<file path="src/rtl/alu_share_arbiter_pkg.sv">
// Shared definitions for the ALU share arbiter: FSM state encodings,
// ALU op-code constants and the default op-code width.
package alu_share_arbiter_pkg;

    localparam int OPW_DEF = 3;

    typedef enum logic [1:0] {
        IDLE = 2'd0,
        EXEC = 2'd1,
        RESP = 2'd2
    } arb_state_t;

    localparam logic [OPW_DEF-1:0] OP_ADD = 3'd0;
    localparam logic [OPW_DEF-1:0] OP_SUB = 3'd1;
    localparam logic [OPW_DEF-1:0] OP_AND = 3'd2;
    localparam logic [OPW_DEF-1:0] OP_OR  = 3'd3;
    localparam logic [OPW_DEF-1:0] OP_XOR = 3'd4;
    localparam logic [OPW_DEF-1:0] OP_SLL = 3'd5;
    localparam logic [OPW_DEF-1:0] OP_SRL = 3'd6;
    localparam logic [OPW_DEF-1:0] OP_SLT = 3'd7;

endpackage

</file>
<file path="src/rtl/alu_share_arbiter_rr_pick2.sv">
// Combinational 2-way round-robin picker.
//   req0, req1 : request lines
//   last       : requester served most recently (0 = R0, 1 = R1)
//   win        : chosen requester (valid when any = 1)
//   any        : at least one request present
module rr_pick2 (
    input  logic req0,
    input  logic req1,
    input  logic last,
    output logic win,
    output logic any
);

    // On a tie, pick whichever requester was not served last.
    assign win = (req0 && req1) ? ~last : req1;
    assign any = req0 | req1;

endmodule

</file>
<file path="src/rtl/alu_share_arbiter.sv">
// Shares one ALU between two requesters with round-robin arbitration.
// Drives the operand mux select and a registered op-code, waits ALU_LAT
// cycles, captures the ALU result and pulses done to the winner.
//   clk, rst_n      : clock, async active-low reset
//   req0/op0        : R0 request and op-code
//   req1/op1        : R1 request and op-code
//   alu_r           : ALU result input
//   sel, alu_op     : operand mux select, registered op-code to the ALU
//   gnt0, gnt1      : one-cycle grant pulses
//   result          : captured ALU result, held until next capture
//   done0, done1    : one-cycle result-ready pulses
//   busy            : high whenever the FSM is not IDLE
//
// state | meaning
// IDLE  | waiting for a request; sel/alu_op hold the last grant
// EXEC  | operation in flight, cnt counts down the ALU latency
// RESP  | result captured, done of the winner is high this cycle
module alu_share_arbiter
    import alu_share_arbiter_pkg::*;
#(
    parameter int WIDTH   = 32,
    parameter int OPW     = OPW_DEF,
    parameter int ALU_LAT = 1
) (
    input  logic             clk,
    input  logic             rst_n,
    input  logic             req0,
    input  logic [OPW-1:0]   op0,
    input  logic             req1,
    input  logic [OPW-1:0]   op1,
    input  logic [WIDTH-1:0] alu_r,
    output logic             sel,
    output logic [OPW-1:0]   alu_op,
    output logic             gnt0,
    output logic             gnt1,
    output logic [WIDTH-1:0] result,
    output logic             done0,
    output logic             done1,
    output logic             busy
);

    if (ALU_LAT < 1 || ALU_LAT > 15) begin : g_bad_lat
        $error("alu_share_arbiter: ALU_LAT must be in 1..15");
    end

    localparam logic [3:0] LAT_CNT = 4'(ALU_LAT);

    arb_state_t       state, state_nxt;
    logic [3:0]       cnt, cnt_nxt;
    logic             last, last_nxt;
    logic             sel_nxt;
    logic [OPW-1:0]   op_nxt;
    logic [WIDTH-1:0] result_nxt;
    logic             gnt0_nxt, gnt1_nxt, done0_nxt, done1_nxt;
    logic             win, any;

    rr_pick2 u_pick (
        .req0 (req0),
        .req1 (req1),
        .last (last),
        .win  (win),
        .any  (any)
    );

    always_comb begin
        state_nxt  = state;
        cnt_nxt    = cnt;
        last_nxt   = last;
        sel_nxt    = sel;
        op_nxt     = alu_op;
        result_nxt = result;
        gnt0_nxt   = 1'b0;
        gnt1_nxt   = 1'b0;
        done0_nxt  = 1'b0;
        done1_nxt  = 1'b0;
        case (state)
            IDLE: begin
                if (any) begin
                    sel_nxt   = win;
                    op_nxt    = win ? op1 : op0;
                    last_nxt  = win;
                    gnt0_nxt  = ~win;
                    gnt1_nxt  = win;
                    cnt_nxt   = LAT_CNT;
                    state_nxt = EXEC;
                end
            end
            EXEC: begin
                cnt_nxt = cnt - 4'd1;
                if (cnt == 4'd1) begin
                    result_nxt = alu_r;
                    // last already names the requester that owns this op
                    done0_nxt  = ~last;
                    done1_nxt  = last;
                    state_nxt  = RESP;
                end
            end
            RESP:    state_nxt = IDLE;
            default: state_nxt = IDLE;
        endcase
    end

    always_ff @(posedge clk or negedge rst_n) begin
        if (!rst_n) begin
            state  <= IDLE;
            cnt    <= 4'd0;
            last   <= 1'b1;
            sel    <= 1'b0;
            alu_op <= '0;
            result <= '0;
            gnt0   <= 1'b0;
            gnt1   <= 1'b0;
            done0  <= 1'b0;
            done1  <= 1'b0;
        end else begin
            state  <= state_nxt;
            cnt    <= cnt_nxt;
            last   <= last_nxt;
            sel    <= sel_nxt;
            alu_op <= op_nxt;
            result <= result_nxt;
            gnt0   <= gnt0_nxt;
            gnt1   <= gnt1_nxt;
            done0  <= done0_nxt;
            done1  <= done1_nxt;
        end
    end

    assign busy = (state != IDLE);

endmodule

</file>
<file path="config.mk">
export PLATFORM = asap7
export DESIGN_NAME = alu_share_arbiter
export DESIGN_NICKNAME = d
export VERILOG_FILES = /design/src/rtl/alu_share_arbiter_pkg.sv /design/src/rtl/alu_share_arbiter_rr_pick2.sv /design/src/rtl/alu_share_arbiter.sv
export SDC_FILE = /design/constraint.sdc
export NUM_CORES = 1
export LEC_CHECK = 0
export BUFFER_PORTS_ARGS = -buffer_cell BUFx2_ASAP7_75t_R
export CORE_ASPECT_RATIO = 0.6
export CORE_MARGIN = 1.2
export CORE_UTILIZATION = 30
export CORNER = TC
export CTS_CLUSTER_DIAMETER = 40
export DETAILED_ROUTE_END_ITERATION = 10
export GPL_ROUTABILITY_DRIVEN = 0
export PLACE_DENSITY_LB_ADDON = 0.3
export SLEW_MARGIN = 40
export SYNTH_ARGS = -nofsm -noshare
export SYNTH_HDL_FRONTEND = slang
export SYNTH_SLANG_ARGS = --single-unit
export TNS_END_PERCENT = 20
</file>
<file path="constraint.sdc">
# times in ps, capacitances in fF
create_clock -name clk -period 320 [get_ports clk]
set_input_delay 16 -clock clk [delete_from_list [all_inputs] [get_ports clk]]
set_output_delay 16 -clock clk [all_outputs]
set_load 0.5 [all_outputs]
</file>
<file path="asap7_excerpts/config.mk">
# Some lines of asap7/config.mk
# A value set with ?= is a default, which the design's own settings replace.
export DONT_USE_CELLS          = *x1p*_ASAP7* *xp*_ASAP7*
export DONT_USE_CELLS          += SDF* ICG*
export MIN_ROUTING_LAYER       ?= M2
export MIN_CLK_ROUTING_LAYER   ?= M4
export MAX_ROUTING_LAYER       ?= M7
</file>
<file path="asap7_excerpts/tech.lef">
# Some lines of asap7/lef/asap7_tech_1x_201209.lef
LAYER M2
  TYPE ROUTING ;
  DIRECTION HORIZONTAL ;
  WIDTH 0.018 ;
  PITCH 0.045 0.036 ;
END M2
LAYER M3
  TYPE ROUTING ;
  DIRECTION VERTICAL ;
  PITCH 0.036 ;
  WIDTH 0.018 ;
END M3
LAYER M4
  TYPE ROUTING ;
  DIRECTION HORIZONTAL ;
  PITCH 0.048 ;
  WIDTH 0.024 ;
END M4
LAYER M5
  TYPE ROUTING ;
  DIRECTION VERTICAL ;
  PITCH 0.048 ;
  WIDTH 0.024 ;
END M5
LAYER M6
  TYPE ROUTING ;
  DIRECTION HORIZONTAL ;
  PITCH 0.064 ;
  WIDTH 0.032 ;
END M6
LAYER M7
  TYPE ROUTING ;
  DIRECTION VERTICAL ;
  PITCH 0.064 ;
  WIDTH 0.032 ;
  TYPE ROUTING ;
  DIRECTION VERTICAL ;
END M7
# Some lines of asap7/lef/asap7sc7p5t_28_R_1x_220121a.lef
SITE asap7sc7p5t
  CLASS CORE ;
  SIZE 0.054 BY 0.270 ;
END asap7sc7p5t
</file>
<file path="asap7_excerpts/setRC.tcl">
# Some lines of asap7/setRC.tcl
# kohm/um and fF/um, for estimates until the routed wires are extracted.
set_layer_rc -layer M2 -resistance 4.62311E-02 -capacitance 1.84542E-01
set_layer_rc -layer M3 -resistance 3.63251E-02 -capacitance 1.53955E-01
set_layer_rc -layer M4 -resistance 2.03083E-02 -capacitance 1.89434E-01
set_layer_rc -layer M5 -resistance 1.93005E-02 -capacitance 1.71593E-01
set_layer_rc -layer M6 -resistance 1.18619E-02 -capacitance 1.76146E-01
set_layer_rc -layer M7 -resistance 1.25311E-02 -capacitance 1.47030E-01
set_wire_rc -signal -resistance 3.23151E-02 -capacitance 1.73323E-01
set_wire_rc -clock -resistance 5.13971E-02 -capacitance 1.44549E-01
</file>
<file path="asap7_excerpts/cells.lib">
/* An excerpt, not the whole library; the values are those that the flow read. Cells: for some kinds
   of gate, the type with the most total area after synthesis of run 1. It also covers part of the
   worst setup path after layout of run 1. Some of that path's arcs have their delay table, in full.
   Of an arc's conditions, only those that set its delay on the path are kept. All files have the
   units and conditions of the first. Everything else is left out. */
/* asap7/lib/NLDM/asap7sc7p5t_AO_RVT_TT_nldm_211120.lib.gz */
library (asap7sc7p5t_AO_RVT_TT_nldm_211120) {
  delay_model : table_lookup;
  capacitive_load_unit (1,ff);
  leakage_power_unit : "1pW";
  time_unit : "1ps";
  voltage_unit : "1V";
  input_threshold_pct_fall : 50;
  input_threshold_pct_rise : 50;
  nom_temperature : 25;
  nom_voltage : 0.7;
  output_threshold_pct_fall : 50;
  output_threshold_pct_rise : 50;
  slew_lower_threshold_pct_fall : 10;
  slew_lower_threshold_pct_rise : 10;
  slew_upper_threshold_pct_fall : 90;
  slew_upper_threshold_pct_rise : 90;
  operating_conditions (PVT_0P7V_25C) {
    process : 1;
    temperature : 25;
    voltage : 0.7;
  }
  lu_table_template (delay_template_7x7_x1) {
    variable_1 : input_net_transition;
    variable_2 : total_output_net_capacitance;
  }
  cell (AO21x2_ASAP7_75t_R) {
    area : 0.10206;
    leakage_power () {
      value : 173.034;
    }
    pin (Y) {
      direction : output;
      function : "(A1 * A2) + (B)";
      timing () {
        related_pin : "B";
        timing_sense : positive_unate;
        timing_type : combinational;
        when : "(!A1 * A2)";
        cell_fall (delay_template_7x7_x1) {
          index_1 ("5, 10, 20, 40, 80, 160, 320");
          index_2 ("1.44, 2.88, 5.76, 11.52, 23.04, 46.08, 92.16");
          values ( \
            "25.3696, 28.8538, 34.6081, 44.69, 63.7281, 101.22, 175.987", \
            "26.6295, 30.1124, 35.8648, 45.9498, 64.9904, 102.484, 177.252", \
            "29.1894, 32.6963, 38.4512, 48.5355, 67.5817, 105.079, 179.854", \
            "34.1224, 37.5864, 43.2999, 53.4148, 72.4574, 109.941, 184.702", \
            "41.351, 45.0152, 50.9748, 61.3728, 80.532, 118.021, 192.775", \
            "52.1815, 56.1485, 62.4255, 72.9773, 92.2579, 129.884, 204.626", \
            "67.6085, 72.0037, 78.7969, 89.6165, 109.178, 146.751, 221.601" \
          );
        }
      }
    }
    pin (A1) {
      direction : input;
      capacitance : 0.556339;
    }
    pin (A2) {
      direction : input;
      capacitance : 0.5718;
    }
    pin (B) {
      direction : input;
      capacitance : 0.572446;
    }
  }
}
/* asap7/lib/NLDM/asap7sc7p5t_INVBUF_RVT_TT_nldm_220122.lib.gz */
library (asap7sc7p5t_INVBUF_RVT_TT_nldm_211120) {
  cell (BUFx6f_ASAP7_75t_R) {
    area : 0.1458;
    leakage_power () {
      value : 409.272;
    }
    pin (Y) {
      direction : output;
      function : "A";
    }
    pin (A) {
      direction : input;
      capacitance : 1.20287;
    }
  }
  cell (INVx1_ASAP7_75t_R) {
    area : 0.04374;
    leakage_power () {
      value : 51.1588;
    }
    pin (Y) {
      direction : output;
      function : "!A";
    }
    pin (A) {
      direction : input;
      capacitance : 0.619928;
    }
  }
}
/* asap7/lib/NLDM/asap7sc7p5t_SEQ_RVT_TT_nldm_220123.lib */
library (asap7sc7p5t_SEQ_RVT_TT_nldm_220123) {
  lu_table_template (delay_template_7x7) {
    variable_1 : input_net_transition;
    variable_2 : total_output_net_capacitance;
  }
  cell (DFFASRHQNx1_ASAP7_75t_R) {
    area : 0.37908;
    leakage_power () {
      value : 288.555;
    }
    pin (QN) {
      direction : output;
      function : "IQN";
      timing () {
        related_pin : "CLK";
        timing_sense : non_unate;
        timing_type : rising_edge;
        cell_rise (delay_template_7x7) {
          index_1 ("5, 10, 20, 40, 80, 160, 320");
          index_2 ("0.72, 1.44, 2.88, 5.76, 11.52, 23.04, 46.08");
          values ( \
            "51.286, 56.4726, 65.0016, 79.1087, 103.387, 149.391, 240.437", \
            "53.0107, 58.1956, 66.7304, 80.8384, 105.117, 151.12, 242.151", \
            "56.3661, 61.5683, 70.0939, 84.197, 108.496, 154.343, 245.679", \
            "61.9452, 67.1315, 75.668, 89.7751, 114.05, 160.054, 251.087", \
            "69.8395, 75.034, 83.5705, 97.6775, 121.97, 167.944, 259.157", \
            "80.5917, 85.7686, 94.3048, 108.414, 132.658, 178.637, 269.669", \
            "94.6007, 99.7828, 108.309, 122.414, 146.703, 192.672, 283.54" \
          );
        }
      }
    }
    pin (CLK) {
      direction : input;
      capacitance : 0.462899;
    }
    pin (D) {
      direction : input;
      capacitance : 0.561679;
    }
    pin (RESETN) {
      direction : input;
      capacitance : 0.73979;
    }
    pin (SETN) {
      direction : input;
      capacitance : 1.07945;
    }
    ff (IQN,IQNN) {
      clear : "!SETN";
      clocked_on : "CLK";
      next_state : "!D";
      preset : "!RESETN";
    }
  }
}
/* asap7/lib/NLDM/asap7sc7p5t_SIMPLE_RVT_TT_nldm_211120.lib.gz */
library (asap7sc7p5t_SIMPLE_RVT_TT_nldm_211120) {
  lu_table_template (delay_template_7x7_x1) {
    variable_1 : input_net_transition;
    variable_2 : total_output_net_capacitance;
  }
  cell (AND2x2_ASAP7_75t_R) {
    area : 0.08748;
    leakage_power () {
      value : 149.786;
    }
    pin (Y) {
      direction : output;
      function : "(A * B)";
    }
    pin (A) {
      direction : input;
      capacitance : 0.483326;
    }
    pin (B) {
      direction : input;
      capacitance : 0.526322;
    }
  }
  cell (OR5x1_ASAP7_75t_R) {
    area : 0.11664;
    pin (Y) {
      direction : output;
      function : "(A) + (B) + (C) + (D) + (E)";
      timing () {
        related_pin : "E";
        timing_sense : positive_unate;
        timing_type : combinational;
        cell_fall (delay_template_7x7_x1) {
          index_1 ("5, 10, 20, 40, 80, 160, 320");
          index_2 ("0.72, 1.44, 2.88, 5.76, 11.52, 23.04, 46.08");
          values ( \
            "45.4282, 49.9858, 57.2298, 69.0952, 89.6148, 127.793, 202.651", \
            "46.5301, 51.051, 58.3369, 70.1981, 90.7104, 128.885, 203.747", \
            "48.4148, 52.9409, 60.2208, 72.0801, 92.6114, 130.787, 205.631", \
            "51.6454, 56.1852, 63.4548, 75.3126, 95.836, 134.026, 208.878", \
            "56.4926, 61.1164, 68.4875, 80.4544, 101.062, 139.182, 214.048", \
            "62.7173, 67.5539, 75.1443, 87.3886, 108.389, 146.953, 221.826", \
            "71.0968, 76.2651, 84.3625, 97.1768, 118.579, 157.382, 232.573" \
          );
        }
      }
    }
    pin (A) {
      direction : input;
      capacitance : 0.516661;
    }
    pin (B) {
      direction : input;
      capacitance : 0.469667;
    }
    pin (C) {
      direction : input;
      capacitance : 0.468006;
    }
    pin (D) {
      direction : input;
      capacitance : 0.468636;
    }
    pin (E) {
      direction : input;
      capacitance : 0.505944;
    }
  }
}
</file>
### Word-level counts from Yosys, hierarchy flattened

Index checks and enable logic that the tools add are counted.

| cells by class | value |
|---|---|
| bitwise gates (word level) | 3 |
| equal/unequal tests | 4 |
| add/sub/neg operators | 1 |
| mux-type cells | 15 |
| reduce and logical (&&, ||, !) cells | 8 |
| div/mod/pow operators | 0 |
| multiply operators | 0 |
| shift operators | 0 |
| $lt $le $gt $ge | 0 |

Operators with widths:

| operator | number |
|---|---|
| two-way mux 1 bit | 9 |
| one-hot mux 4 bit (2 select lines) | 1 |
| AND reduction 2 bit | 4 |
| equality test 4 x 1 -> 1 bit (second input constant) | 1 |
| two-way mux 2 bit | 2 |
| two-way mux 4 bit | 1 |
| != test 2 bit (second input constant) | 2 |
| one-hot mux 2 bit (2 select lines) | 1 |
| nonzero test 2 bit | 2 |
| subtractor 4 x 1 -> 4 bit (second input constant) | 1 |
| two-way mux 3 bit | 1 |
| equality test 2 x 1 -> 1 bit (second input constant) | 1 |
| zero test 2 bit | 1 |
| inverter 1 bit | 2 |
| logical AND 1 bit | 1 |
| OR 1 bit | 1 |

| word-level totals | value |
|---|---|
| bits in writable memories | 0 |
| bits in registers | 47 |
| bits of input ports | 42 |
| memories | 0 |
| output and inout bits | 41 |
| ROM bits | 0 |
| logic and storage cells | 41 |
| bits in latches | 0 |

### Longest topological paths before layout

Gate-level depths: netlist of run 1.

| depth | value |
|---|---|
| word-level depth | 5 |
| depth in mapped cells | 7 |
| depth with buffers taken out | 4 |

### By module

A second synthesis of run 1 with hierarchy kept.

| second synthesis, totals | value |
|---|---|
| cells, all modules | 217 |
| area total of the unflattened synthesis | 32.309 um2 |

By module, submodules not included:

| module | area each (um2) | cells an instance | instances | sequential area each (um2) |
|---|---|---|---|---|
| alu_share_arbiter | 32.047 | 214 | 1 | 17.817 |
| rr_pick2 | 0.262 | 3 | 1 | 0.000 |

### Worst setup path after synthesis of run 1

Ideal clock, no wire load.

| path | value |
|---|---|
| kind | register -> register |
| start point | reg state[1] |
| end point | reg result[0] |
| arrival time | 226.4 ps |
| setup time | 18.8 ps |
| buffers on the path | 2 |
| slack | 74.9 ps |
| clock period less this slack | 245.1 ps |
| data required time | 301.2 ps |
| stages on the path, launching flop included | 7 |
| cells stage by stage | DFFASRHQNx1 NAND2x2 OR5x1 BUFx6f INVx3 BUFx3 AO21x2 |

| on the way | value |
|---|---|
| word-level cells in the longest chain between the ends | 2 |

Ends and longest elaborated chain:

| item | line | source |
|---|---|---|
| from (decl) | alu_share_arbiter.sv:48 | `arb_state_t state, state_nxt;` |
| from (signal assigned) | alu_share_arbiter.sv:116 | `state <= state_nxt;` |
| equality test 2 x 1 -> 1 bit | alu_share_arbiter.sv:76 | `case (state)` |
| AND reduction 2 bit (no line) | n/a |  |
| to (signal assigned) | alu_share_arbiter.sv:121 | `result <= result_nxt;` |
| to (decl) | alu_share_arbiter.sv:36 | `output logic [WIDTH-1:0] result,` |

No other way between the ends.
A chain may end at the register's enable or synchronous reset.

### Worst setup path after layout of run 1

| path | value |
|---|---|
| start point | reg state[1] |
| end point | reg result[4] |

The elaborated chain is that of the path after synthesis.

### Cells and area after synthesis of run 1, for the excerpt's cell types

Instances and area:

| cell type | number | area (um2) |
|---|---|---|
| DFFASRHQNx1 | 47 | 17.817 |
| AO21x2 | 28 | 2.858 |
| AND2x2 | 30 | 2.624 |
| INVx1 | 48 | 2.100 |
| BUFx6f | 6 | 0.875 |
| OR5x1 | 1 | 0.117 |
| types not in the excerpt (17) | 49 | 4.753 |
| total | 209 | 31.143 |

### Cell delays on the worst setup path of the routed design of run 1

Loads are pin plus wire capacitance. Wire resistance can move a delay away from a plain table lookup.

| launch | value |
|---|---|
| kind | register -> register |
| launch clock arrival | 56.0 ps |

Arc by arc:

| cell type | arc | edge in and out | wire delay to the input (ps) | input transition (ps) | load capacitance (fF) | arc delay (ps) | arrival at the output (ps) |
|---|---|---|---|---|---|---|---|
| DFFASRHQNx1 | CLK -> QN | rise -> rise | 0.0 | 23.5 | 6.34 | 87.2 | 143.2 |
| NAND2x2 | B -> Y | rise -> fall | 1.1 | 70.0 | 1.17 | 14.4 | 158.7 |
| OR5x1 | E -> Y | fall -> fall | 0.1 | 18.0 | 2.52 | 57.9 | 216.6 |
| BUFx3 | A -> Y | fall -> fall | 0.2 | 30.2 | 24.40 | 46.0 | 262.8 |
| AND2x2 | B -> Y | fall -> fall | 12.9 | 76.6 | 0.65 | 37.3 | 313.0 |
| AO21x2 | B -> Y | fall -> fall | 0.0 | 10.0 | 0.60 | 24.6 | 337.7 |

| end of the path | value |
|---|---|
| arrival time | 337.7 ps |
| data required time | 372.7 ps |
| slack | 35.0 ps |

==> results.md, run 1 <==
* Status: complete, no violations
* Rows at 28
* Yosys top cell area share at 0.5721
* Syn_area_per_cell at ~0.15 um2
* Yosys Warn Count at 1
* Grt ovf at 0
* H-Tree Depth at 2
* Count leader, synth: INVx1
* Sequential share of the synthesized area at 0.5721
* Placed inst area at 39.83 um2
* Routed length on M3 at ~280 um
* TritonCTS Buffers at 5
* Hold Path Origin: req0
* CTS tree: built
* Core area at 98.79 um2
* DRT Wirelength at 707 um
* Main synth FF type: DFFASRHQNx1
* Multi-input gate area at just under 10 um2
* Post-CTS Setup Bufs at 0
* R2R Path Start: state[1]
* Clk Latency, worst-skew pair at 56 ps
* Wire length on M2 at about 320 um
* FF-to-FF setup slack at around 35 ps
* CP Class: reg -> reg
* Worst slew margin at 0.6696
* Highest ir drop seen on vdd at ~5300 uV
* Post-route DRC at 0
* DRT Pass-1 Iters at 4
* Final hold violation count at 0
* Post-layout min period at 285.0 ps
* Vias per cell at between 5 and 6
* Worst setup startpoint: state[1]
* Final #Nets at ~460
* Hold worst-path end: gnt1
* Worst Setup End Kind: flop
* Detailed placer's ending HPWL at around 510 um
* Largest net degree at the start of global routing at 35
* Seq pwr share at 0.375
* Asr flop ratio synth at 1.000
* Crit share post-route at 0.8906
* Reg2Reg Depth at 5
* Synth cell types at 23
* Clk pin slew, worst setup/hold paths at 24 ps
* Hold Path Depth at 3
* Layout cell share with drive strength beyond 1 at 0.5676
* Sw Ratio at 0.3261
* #FFs+latches synth at 47
* CTS root buffer: BUFx4
* Ant diodes at 0
* Input/output buffers at 82
* Top cells by area, synth: DFFASRHQNx1 57%, AO21x2 9.2%, AND2x2 8.4%
* Crit path DAT at 338 ps
* Die height at 10.29 um
* Initial Utilization at 0.3152
* Clock Sinks at 47
* Pins Over Slew Limit at 0
* Synth area leader: DFFASRHQNx1
* Crit Reg-Reg Endpoint: result[4]
* Critical path peak fanout at 34
* Clock network power share at 0.093
* Critical path required time at 373 ps
* Total length of routed M4 wires at 73 um
* Synth cell count leaders: 48 x INVx1, 47 x DFFASRHQNx1, 30 x AND2x2, 28 x AO21x2, 8 x AO21x1
* Slew @ Worst Pin at about 110 ps
* Global-route wire length before repair at 1145 um
* DR iter-0 viols at 57
* Combinational fraction of design power at 0.533
* Register area at roughly 18 um2
* GRT Overall Usage at 0.05522
* Max cap viols at 0
* Area grow syn2layout at 48.03%
* Fill cells at about 540
* Remaining antenna violation count at 0
* Worst Hold Class: in -> reg
* Cell Area, Synth at around 31 um2
* Static Leak at 30.52 nW
* Die Wd at 15.55 um
* Design Area, Final at 46.10 um2
* WL/cell at roughly 1.5 um
* Die area at 160.1 um2
* Startpoint Class: flop
* Number of global-route vias before repair at 2,389
* Number of top-level pins at 83
* TNS Setup at 0 ps
* CTS Hold Buffers Added at 78
* Max Clk Rate at 3509 MHz
* Via Count at roughly 2.5k
* # setup viols final at 0
* Internal Power at 0.5968 mW
* PostCTS Resize Cnt at 0
* Sw power at 0.2888 mW
* RSZ-0062 raised after global routing: no
* Clock buffer depth at 2
* Final Skew at ~2.8 ps
* Power Density at around 19,000 nW/um2
* Syn Inst Count at 209
[state kept, by name, summed over array words and instances, names as in the netlist]
register,flops
gnt0,1
cnt,4
gnt1,1
done0,1
done1,1
alu_op,3
state,2
sel,1
last,1
result,32
[metal layers]
layer | global-route usage | part of all wire | up-vias
M4 | 0.02748 | 0.10 | 35
M3 | 0.08687 | 0.39 | 147
M6 | 0 | 0 | 0
M5 | 0.02016 | 0.044 | 0
M1 | - | - | 998
M2 | 0.1395 | 0.46 | 1287
M7 | 0 | 0 | -
[worst max-delay path by stage]
stage | to
after floorplan | result[0]
after global placement | result[7]
after detailed placement | result[3]
after CTS | result[30]
after global routing | result[4]
final | result[4]
[cell type report]
| type | count | share of cell area |
|---|---|---|
| well taps | 56 | 0.03542 |
| multi-input cells | 102 | 0.2151 |
| inverters | 49 | 0.04712 |
| tie cells | 47 | 0.04459 |
| flip-flops and latches | 47 | 0.3865 |
| clock buffers | 6 | 0.01265 |
| repair buffers | 163 | 0.2587 |
[per-stage QoR]
stage	hold WS (ps)	utilization	setup WS [ps]	power, mW	cells
floorplan	-10.67	-	74.86	0.6943	255
global placement	28.24	0.4032	47.58	0.7868	386
detailed placement	28.17	0.4032	43.76	0.7905	386
CTS	7.265	0.4666	41.83	0.8939	470
global route	7.411	0.4666	27.43	0.9293	470
finish	7.873	0.4666	35.00	0.8856	470
[layout by cell type (no fill, tap or decap)]
master	n
AO221x1	1
NOR2x1	6
OR5x1	1
DFFASRHQNx1	47
BUFx4	5
AND3x1	3
AOI22x1	3
INVx1	48
AND4x1	2
AND2x2	30
NAND2x2	1
OR3x1	2
AND5x1	1
NAND2x1	5
AOI21x1	5
AO21x1	8
BUFx2	161
TIEHIx1	47
BUFx3	3
OR2x2	2
AO21x2	28
INVx3	1
OA21x2	4
[worst max-delay path: stages, from the launching register on]
cell	delay, ps
DFFASRHQNx1	87
NAND2x2	14
OR5x1	58
BUFx3	46
AND2x2	37
AO21x2	25
[power groups by stage]
stage | Clock [mW] | Combinational, mW | Sequential, mW
global route | 0.0889 | 0.503 | 0.337
finish | 0.0820 | 0.472 | 0.332
CTS | 0.0840 | 0.478 | 0.332
global placement | 0 | 0.451 | 0.336
detailed placement | 0 | 0.453 | 0.337
floorplan | 0 | 0.366 | 0.328
[kinds of logic (layout without fill, tap and decap cells)]
logic type | Yosys count | count (layout) | share of synthesized area
other | 1 | 47 | 0.001404
buffers and inverters | 59 | 218 | 0.1081
and+or+nand+nor | 53 | 53 | 0.1536
AOI/OAI and AO/OA | 49 | 49 | 0.1648
DFF | 47 | 47 | 0.5721
No activity file was read; power rests on OpenSTA's default activity.
==> inputs of run 2 (changes only) <==
SYNTH_HIERARCHICAL = 1   (was default)
SYNTH_MINIMUM_KEEP_SIZE = 0   (was default)
==> run 2 against run 1 <==
  * First-iteration DRC count grew to 2.6 times the previous value
  * Flip-flop and latch count is the same
  * Critical path depth shrank 2
==> results.md, run 2 <==
* Status: complete, no violations
* Ant diodes at 0 (unchanged)
* Slew @ Worst Pin at 140.1 ps (+34.32 ps)
* DRT Pass-1 Iters at 3 (-1)
* Die height at 10.44 um (+1.4%)
* Crit share post-route at 0.9132 (+0.02254)
* Reg with most FFs: result
* Count leader, synth: INVx1
* Grt ovf at 0 (unchanged)
* Largest registers: result x32, cnt x4, alu_op x3
* Die Wd at 15.80 um (+1.6%)
* Final Core Density at 0.4292 (-0.03750)
* Largest net degree at the start of global routing at 37 (+5.7%)
* Cell Area, Synth at 32.31 um2 (+3.7%)
* Vias per cell at 5.835 (+11%)
* Die area at 164.9 um2 (+3.0%)
* Main synth FF type: DFFASRHQNx1
* Placed inst area at 40.75 um2 (+2.3%)
* Reg2Reg Depth at 3 (-2)
* Synth cell types at 26 (+13%)
* CTS tree: built
* Number of global-route vias before repair at 2,433 (+1.8%)
* Post-Layout Cell Count at 443 (-5.7%)
* Critical path required time at 361 ps (-12 ps)
* DRT Wirelength at 753 um (+6.5%)
* Fin Hold WS at 4.633 ps (-3.240 ps)
* Post-CTS Setup Bufs at 0 (unchanged)
* Hold Path Depth at 4 (+1)
* Power Density at 19,460 nW/um2 (+1.3%)
* Via Count at 2,585 (+4.8%)
* Worst slew margin at 0.5623 (-0.1073)
* Commonest cells after routing, fill and taps aside: 128 x BUFx2, 52 x INVx1, 47 x DFFASRHQNx1, 47 x TIEHIx1, 32 x AND4x1
* Final Skew at 4.145 ps (+1.371 ps)
* Top cells by area, synth: DFFASRHQNx1 55%, AND4x1 10%, AO21x2 9.2%
* TritonCTS Buffers at 5 (unchanged)
* Clock buffer depth at 2 (unchanged)
* Asr flop ratio synth at 1.000 (unchanged)
* Remaining antenna violation count at 0 (unchanged)
* DR iter-0 viols at 151 (+160%)
* GRT Overall Usage at 0.05729 (+0.002068)
* TNS Setup at 0 ps (unchanged)
* Highest ir drop seen on vdd at 4652 uV (-12%)
* Post-route DRC at 0 (unchanged)
* Design Area, Final at 44.82 um2 (-2.8%)
* Placed cell count at 391 (+1.3%)
* Max FFs per register at 32 (unchanged)
* Area grow syn2layout at 38.72%
* Core area at 104.4 um2 (+5.7%)
* RSZ-0062 raised after global routing: no
* Post-layout min period at 292.2 ps (+7.213 ps)
* Max Clk Rate at 3422 MHz (-2.5%)
* Input/output buffers at 82 (unchanged)
* Detailed placer's ending HPWL at 530.8 um (+4.4%)
* Layout cell share with drive strength beyond 1 at 0.4675 (-0.1001)
* Crit path DAT at 333 ps (-5 ps)
* Final hold violation count at 0 (unchanged)
* Synth cell count leaders: 52 x INVx1, 47 x DFFASRHQNx1, 32 x AND4x1, 29 x AO21x2, 7 x BUFx2
* Initial Utilization at 0.3094 (-0.005868)
* Clk Latency, worst-skew pair at 57 ps (about the same)
* Clk pin slew, worst setup/hold paths at 27 ps (+3 ps)
* CTS root buffer: BUFx4
* Yosys Warn Count at 33 (+32)
* Final #Nets at 426 (-6.8%)
* Rows at 29 (+3.6%)
* H-Tree Depth at 2 (unchanged)
* Syn Inst Count at 217 (+3.8%)
* # setup viols final at 0 (unchanged)
* Static Leak at 29.25 nW (-4.2%)
* #FFs+latches synth at 47 (unchanged)
* Startpoint Class: flop
* Worst Setup End Kind: flop
* Global-route wire length before repair at 1196 um (+4.5%)
* CP Class: reg -> reg
* Pins Over Slew Limit at 0 (unchanged)
* Clock Sinks at 47 (unchanged)
* Worst Hold Class: in -> reg
* Critical path peak fanout at 34 (unchanged)
* WL/cell at 1.700 um (+13%)
* Synth area leader: DFFASRHQNx1
* Yosys top cell area share at 0.5514 (-0.02065)
* Sequential share of the synthesized area at 0.5514 (-0.02065)
* Commonest non-fill, non-tap cell in the layout: BUFx2
* Max cap viols at 0 (unchanged)
* Number of top-level pins at 83 (unchanged)
* Syn_area_per_cell at 0.1489 um2 (about the same)
[run 2: per-layer routing]
metal | track usage | wire [um] | up-vias
M2 | 0.1465 | 335 | 1383
M3 | 0.08790 | 294 | 159
M1 | - | - | 995
M7 | 0 | 0 | -
M6 | 0 | 0 | 0
M5 | 0.02792 | 47 | 0
M4 | 0.02307 | 76 | 48
[run 2: worst max-delay path, cell delays in order (launching register included)]
cell and delay [ps]:
DFFASRHQNx1 78, AND2x4 46, NAND3x2 88, AO21x2 42
[run 2: what timing repair did]
item,CTS,global route
endpoints found under the hold margin,62,0
setup endpoints to repair,0,0
hold buffers,44,0
resized for setup,0,0
[run 2: worst paths after layout]
kind	from	endpoint	slack [ps]
min in group asynchronous	rst_n	last	10
worst min-delay path	alu_r[29]	result[29]	5
worst max register to register	cnt[2]	result[2]	28
worst min register to register	sel	sel	57
max in group asynchronous	rst_n	result[0]	247
worst max-delay path	cnt[2]	result[2]	28
[run 2: through the flow]
stage | power [mW] | setup slack, ps
after detailed placement | 0.7663 | 40.43
final | 0.8720 | 27.79
after floorplan | 0.6779 | 108.6
after global routing | 0.9135 | 23.69
after global placement | 0.7642 | 42.76
after CTS | 0.8781 | 37.41
[run 2: cell type report]
cell class / count / area, um2
Clock buffer: 8 / 0.8602
Fill cell: 562 / 59.62
Inverter: 54 / 2.391
Multi-Input combinational cell: 101 / 10.64
Sequential cell: 47 / 17.82
Tap cell: 58 / 1.691
Tie cell: 47 / 2.056
Timing Repair Buffer: 128 / 9.360
[run 2: report_power, final]
part / total, mW / internal (mW) / switching [mW]
Combinational: 0.447 / 0.218 / 0.228
Clock: 0.102 / 0.0476 / 0.0545
Sequential: 0.323 / 0.281 / 0.0419
[run 2: cell families after synthesis]
logic type	Yosys count	synth area share
AO/OA/AOI/OAI	47	0.1548
AND/OR/NAND/NOR	54	0.1746
other	1	0.001354
buffers and inverters	68	0.1178
flip-flops	47	0.5514
==> inputs of run 3 (changes only) <==
CORE_UTILIZATION = 52   (was 30)
==> run 3 against run 2 <==
  * Final cell count is 3.6% higher
  * Clock power down 23%
  * Hold slack lost 2.5 ps
  * Via count increased by 5.7%
  * Sequential share of layout area shrank 1.3 points
  * First-iteration DRC count decreased by 80%
  * Sequential power is essentially flat
  * Die area decreased by 35%
  * Critical path type unchanged
  * Largest cell class unchanged
  * Highest routed layer unchanged
==> results.md, run 3 (synthesis gave the netlist of run 2 again) <==
* Combinational fraction of design power at 0.529 (+0.017)
* Critical path peak fanout at 36 (+5.9%)
* Largest net degree at the start of global routing at 37 (unchanged)
* Largest registers: result x32, cnt x4, alu_op x3
* Clock buffer depth at 2 (unchanged)
* Vias per cell at 5.954 (+2.0%)
* Die Wd at 12.58 um (-20%)
* Via Count at 2,733 (+5.7%)
* Power Density at 18,430 nW/um2 (-5.3%)
* DRT Pass-1 Iters at 3 (unchanged)
* Reg2Reg Depth at 3 (unchanged)
* PostCTS Resize Cnt at 0 (unchanged)
* Clock Sinks at 47 (unchanged)
* Worst Hold Class: in -> reg
* Detailed placer's ending HPWL at 498.6 um (-6.1%)
* Status: complete, no violations
* Max cap viols at 0 (unchanged)
* CTS tree: built
* Core area at 59.98 um2 (-43%)
* Crit share post-route at 0.8899 (-0.02324)
* Global-route wire length before repair at 1192 um (-0.33%)
* Max FFs per register at 32 (unchanged)
* WL/cell at 1.647 um (-3.1%)
* Die height at 8.506 um (-19%)
* Final Skew at 6.039 ps (+1.894 ps)
* Remaining antenna violation count at 0 (unchanged)
* RSZ-0062 raised after global routing: no
* TNS Setup at 0 ps (unchanged)
* Commonest cells after routing, fill and taps aside: 161 x BUFx2, 52 x INVx1, 47 x DFFASRHQNx1, 47 x TIEHIx1, 32 x AND4x1
* # setup viols final at 0 (unchanged)
* Slew @ Worst Pin at 140.1 ps (+0.003220 ps)
* Worst slew margin at 0.5623 (about the same)
* Seq pwr share at 0.379 (+0.008)
* Static Leak at 30.85 nW (+5.5%)
* Max Clk Rate at 3512 MHz (+2.6%)
* Sw power at 0.3308 mW (+1.9%)
* CTS root buffer: BUFx2
* Clk pin slew, worst setup/hold paths at 44 ps (+17 ps)
* Final hold violation count at 0 (unchanged)
* Ant diodes at 0 (unchanged)
* DRT Wirelength at 756 um (+0.40%)
* Rows at 22 (-24%)
* Die area at 107.0 um2 (-35%)
* Worst Setup End Kind: flop
* H-Tree Depth at 2 (unchanged)
* Clk Latency, worst-skew pair at 57 ps (about the same)
* Pins Over Slew Limit at 0 (unchanged)
* Internal Power at 0.5233 mW (-4.4%)
* Final Core Density at 0.7725 (+0.3433)
* Final #Nets at 456 (+7.0%)
* Grt ovf at 0 (unchanged)
* Critical path required time at 365 ps (+4 ps)
* Clock network power share at 0.092 (-0.025)
* Layout cell share with drive strength beyond 1 at 0.5060 (+0.03849)
* Post-layout min period at 284.8 ps (-7.437 ps)
* CP Class: reg -> reg
* Crit path DAT at 329 ps (-3 ps)
* Commonest non-fill, non-tap cell in the layout: BUFx2
* GRT Overall Usage at 0.08666 (+0.02937)
* Post-route DRC at 0 (unchanged)
* Hold Path Depth at 3 (-1)
* Input/output buffers at 82 (unchanged)
* TritonCTS Buffers at 5 (unchanged)
* Reg with most FFs: result
* Sw Ratio at 0.3873 (+0.01484)
* Fill cells at 296 (-47%)
* Highest ir drop seen on vdd at 9388 uV (+100%)
* Startpoint Class: flop
* Number of global-route vias before repair at 2,547 (+4.7%)
* Number of top-level pins at 83 (unchanged)
* Area grow syn2layout at 43.41%
* DR iter-0 viols at 30 (-80%)
* Initial Utilization at 0.5386 (+0.2293)
-- run 3: changes by cell type in the layout (fill, tap and decap cells not counted) --
cell	before	now
BUFx4	5	0
BUFx2	128	161
BUFx10	1	0
INVx4	0	1
INVx3	0	2
-- run 3: metal layers --
layer | track usage | up-vias | routed length (um)
M7 | 0 | - | 0
M1 | - | 1056 | -
M5 | 0.02981 | 0 | 39
M4 | 0.03569 | 48 | 94
M3 | 0.1670 | 215 | 350
M6 | 0 | 0 | 0
M2 | 0.1925 | 1414 | 272
-- run 3: worst max-delay path, stage by stage, from the launching register on --
cell,delay (ps)
DFFASRHQNx1,90
AND2x4,51
NAND3x2,74
AO21x2,43
-- run 3: through the flow --
step	instances	power (mW)	worst slack, ps	area, um2	hold slack (ps)
after global routing	459	0.8912	28.38	46.34	0.5489
after floorplan	263	0.6779	108.6	34.32	-10.67
after CTS	443	0.8509	41.41	45.17	0.03744
after detailed placement	377	0.7627	44.46	40.34	44.02
final	459	0.8541	35.23	46.34	2.181
after global placement	377	0.7554	48.33	40.34	43.93
-- run 3: area by class of cell --
cell class                      count  area, um2  share of cell area
Inverter                           54      2.391             0.05160
Tie cell                           47      2.056             0.04437
Clock inverter                      3     0.2333            0.005035
Multi-Input combinational cell    101      10.64              0.2297
Sequential cell                    47      17.82              0.3845
Timing Repair Buffer              158      11.55              0.2492
Clock buffer                        5     0.3645            0.007867
Tap cell                           44      1.283             0.02769
-- run 3: repair_timing --
action	4_1_cts	5_1_grt
hold endpoints to repair	67	16
setup buffers	0	0
hold buffers	58	16
-- run 3: final timing paths --
kind | from | end | slack, ps
max | state[1] | result[18] | 35
min | req0 | gnt0 | 2
max reg2reg | state[1] | result[18] | 35
min reg2reg | alu_op[2] | alu_op[2] | 55
max in group asynchronous | rst_n | done1 | 239
min in group asynchronous | rst_n | last | 12
-- run 3: power by group through the flow --
stage	clock network, mW	logic, mW	registers (mW)
after global placement	0	0.427	0.328
final	0.0786	0.452	0.323
after floorplan	0	0.356	0.322
after global routing	0.0840	0.479	0.328
after CTS	0.0791	0.449	0.323
after detailed placement	0	0.433	0.330
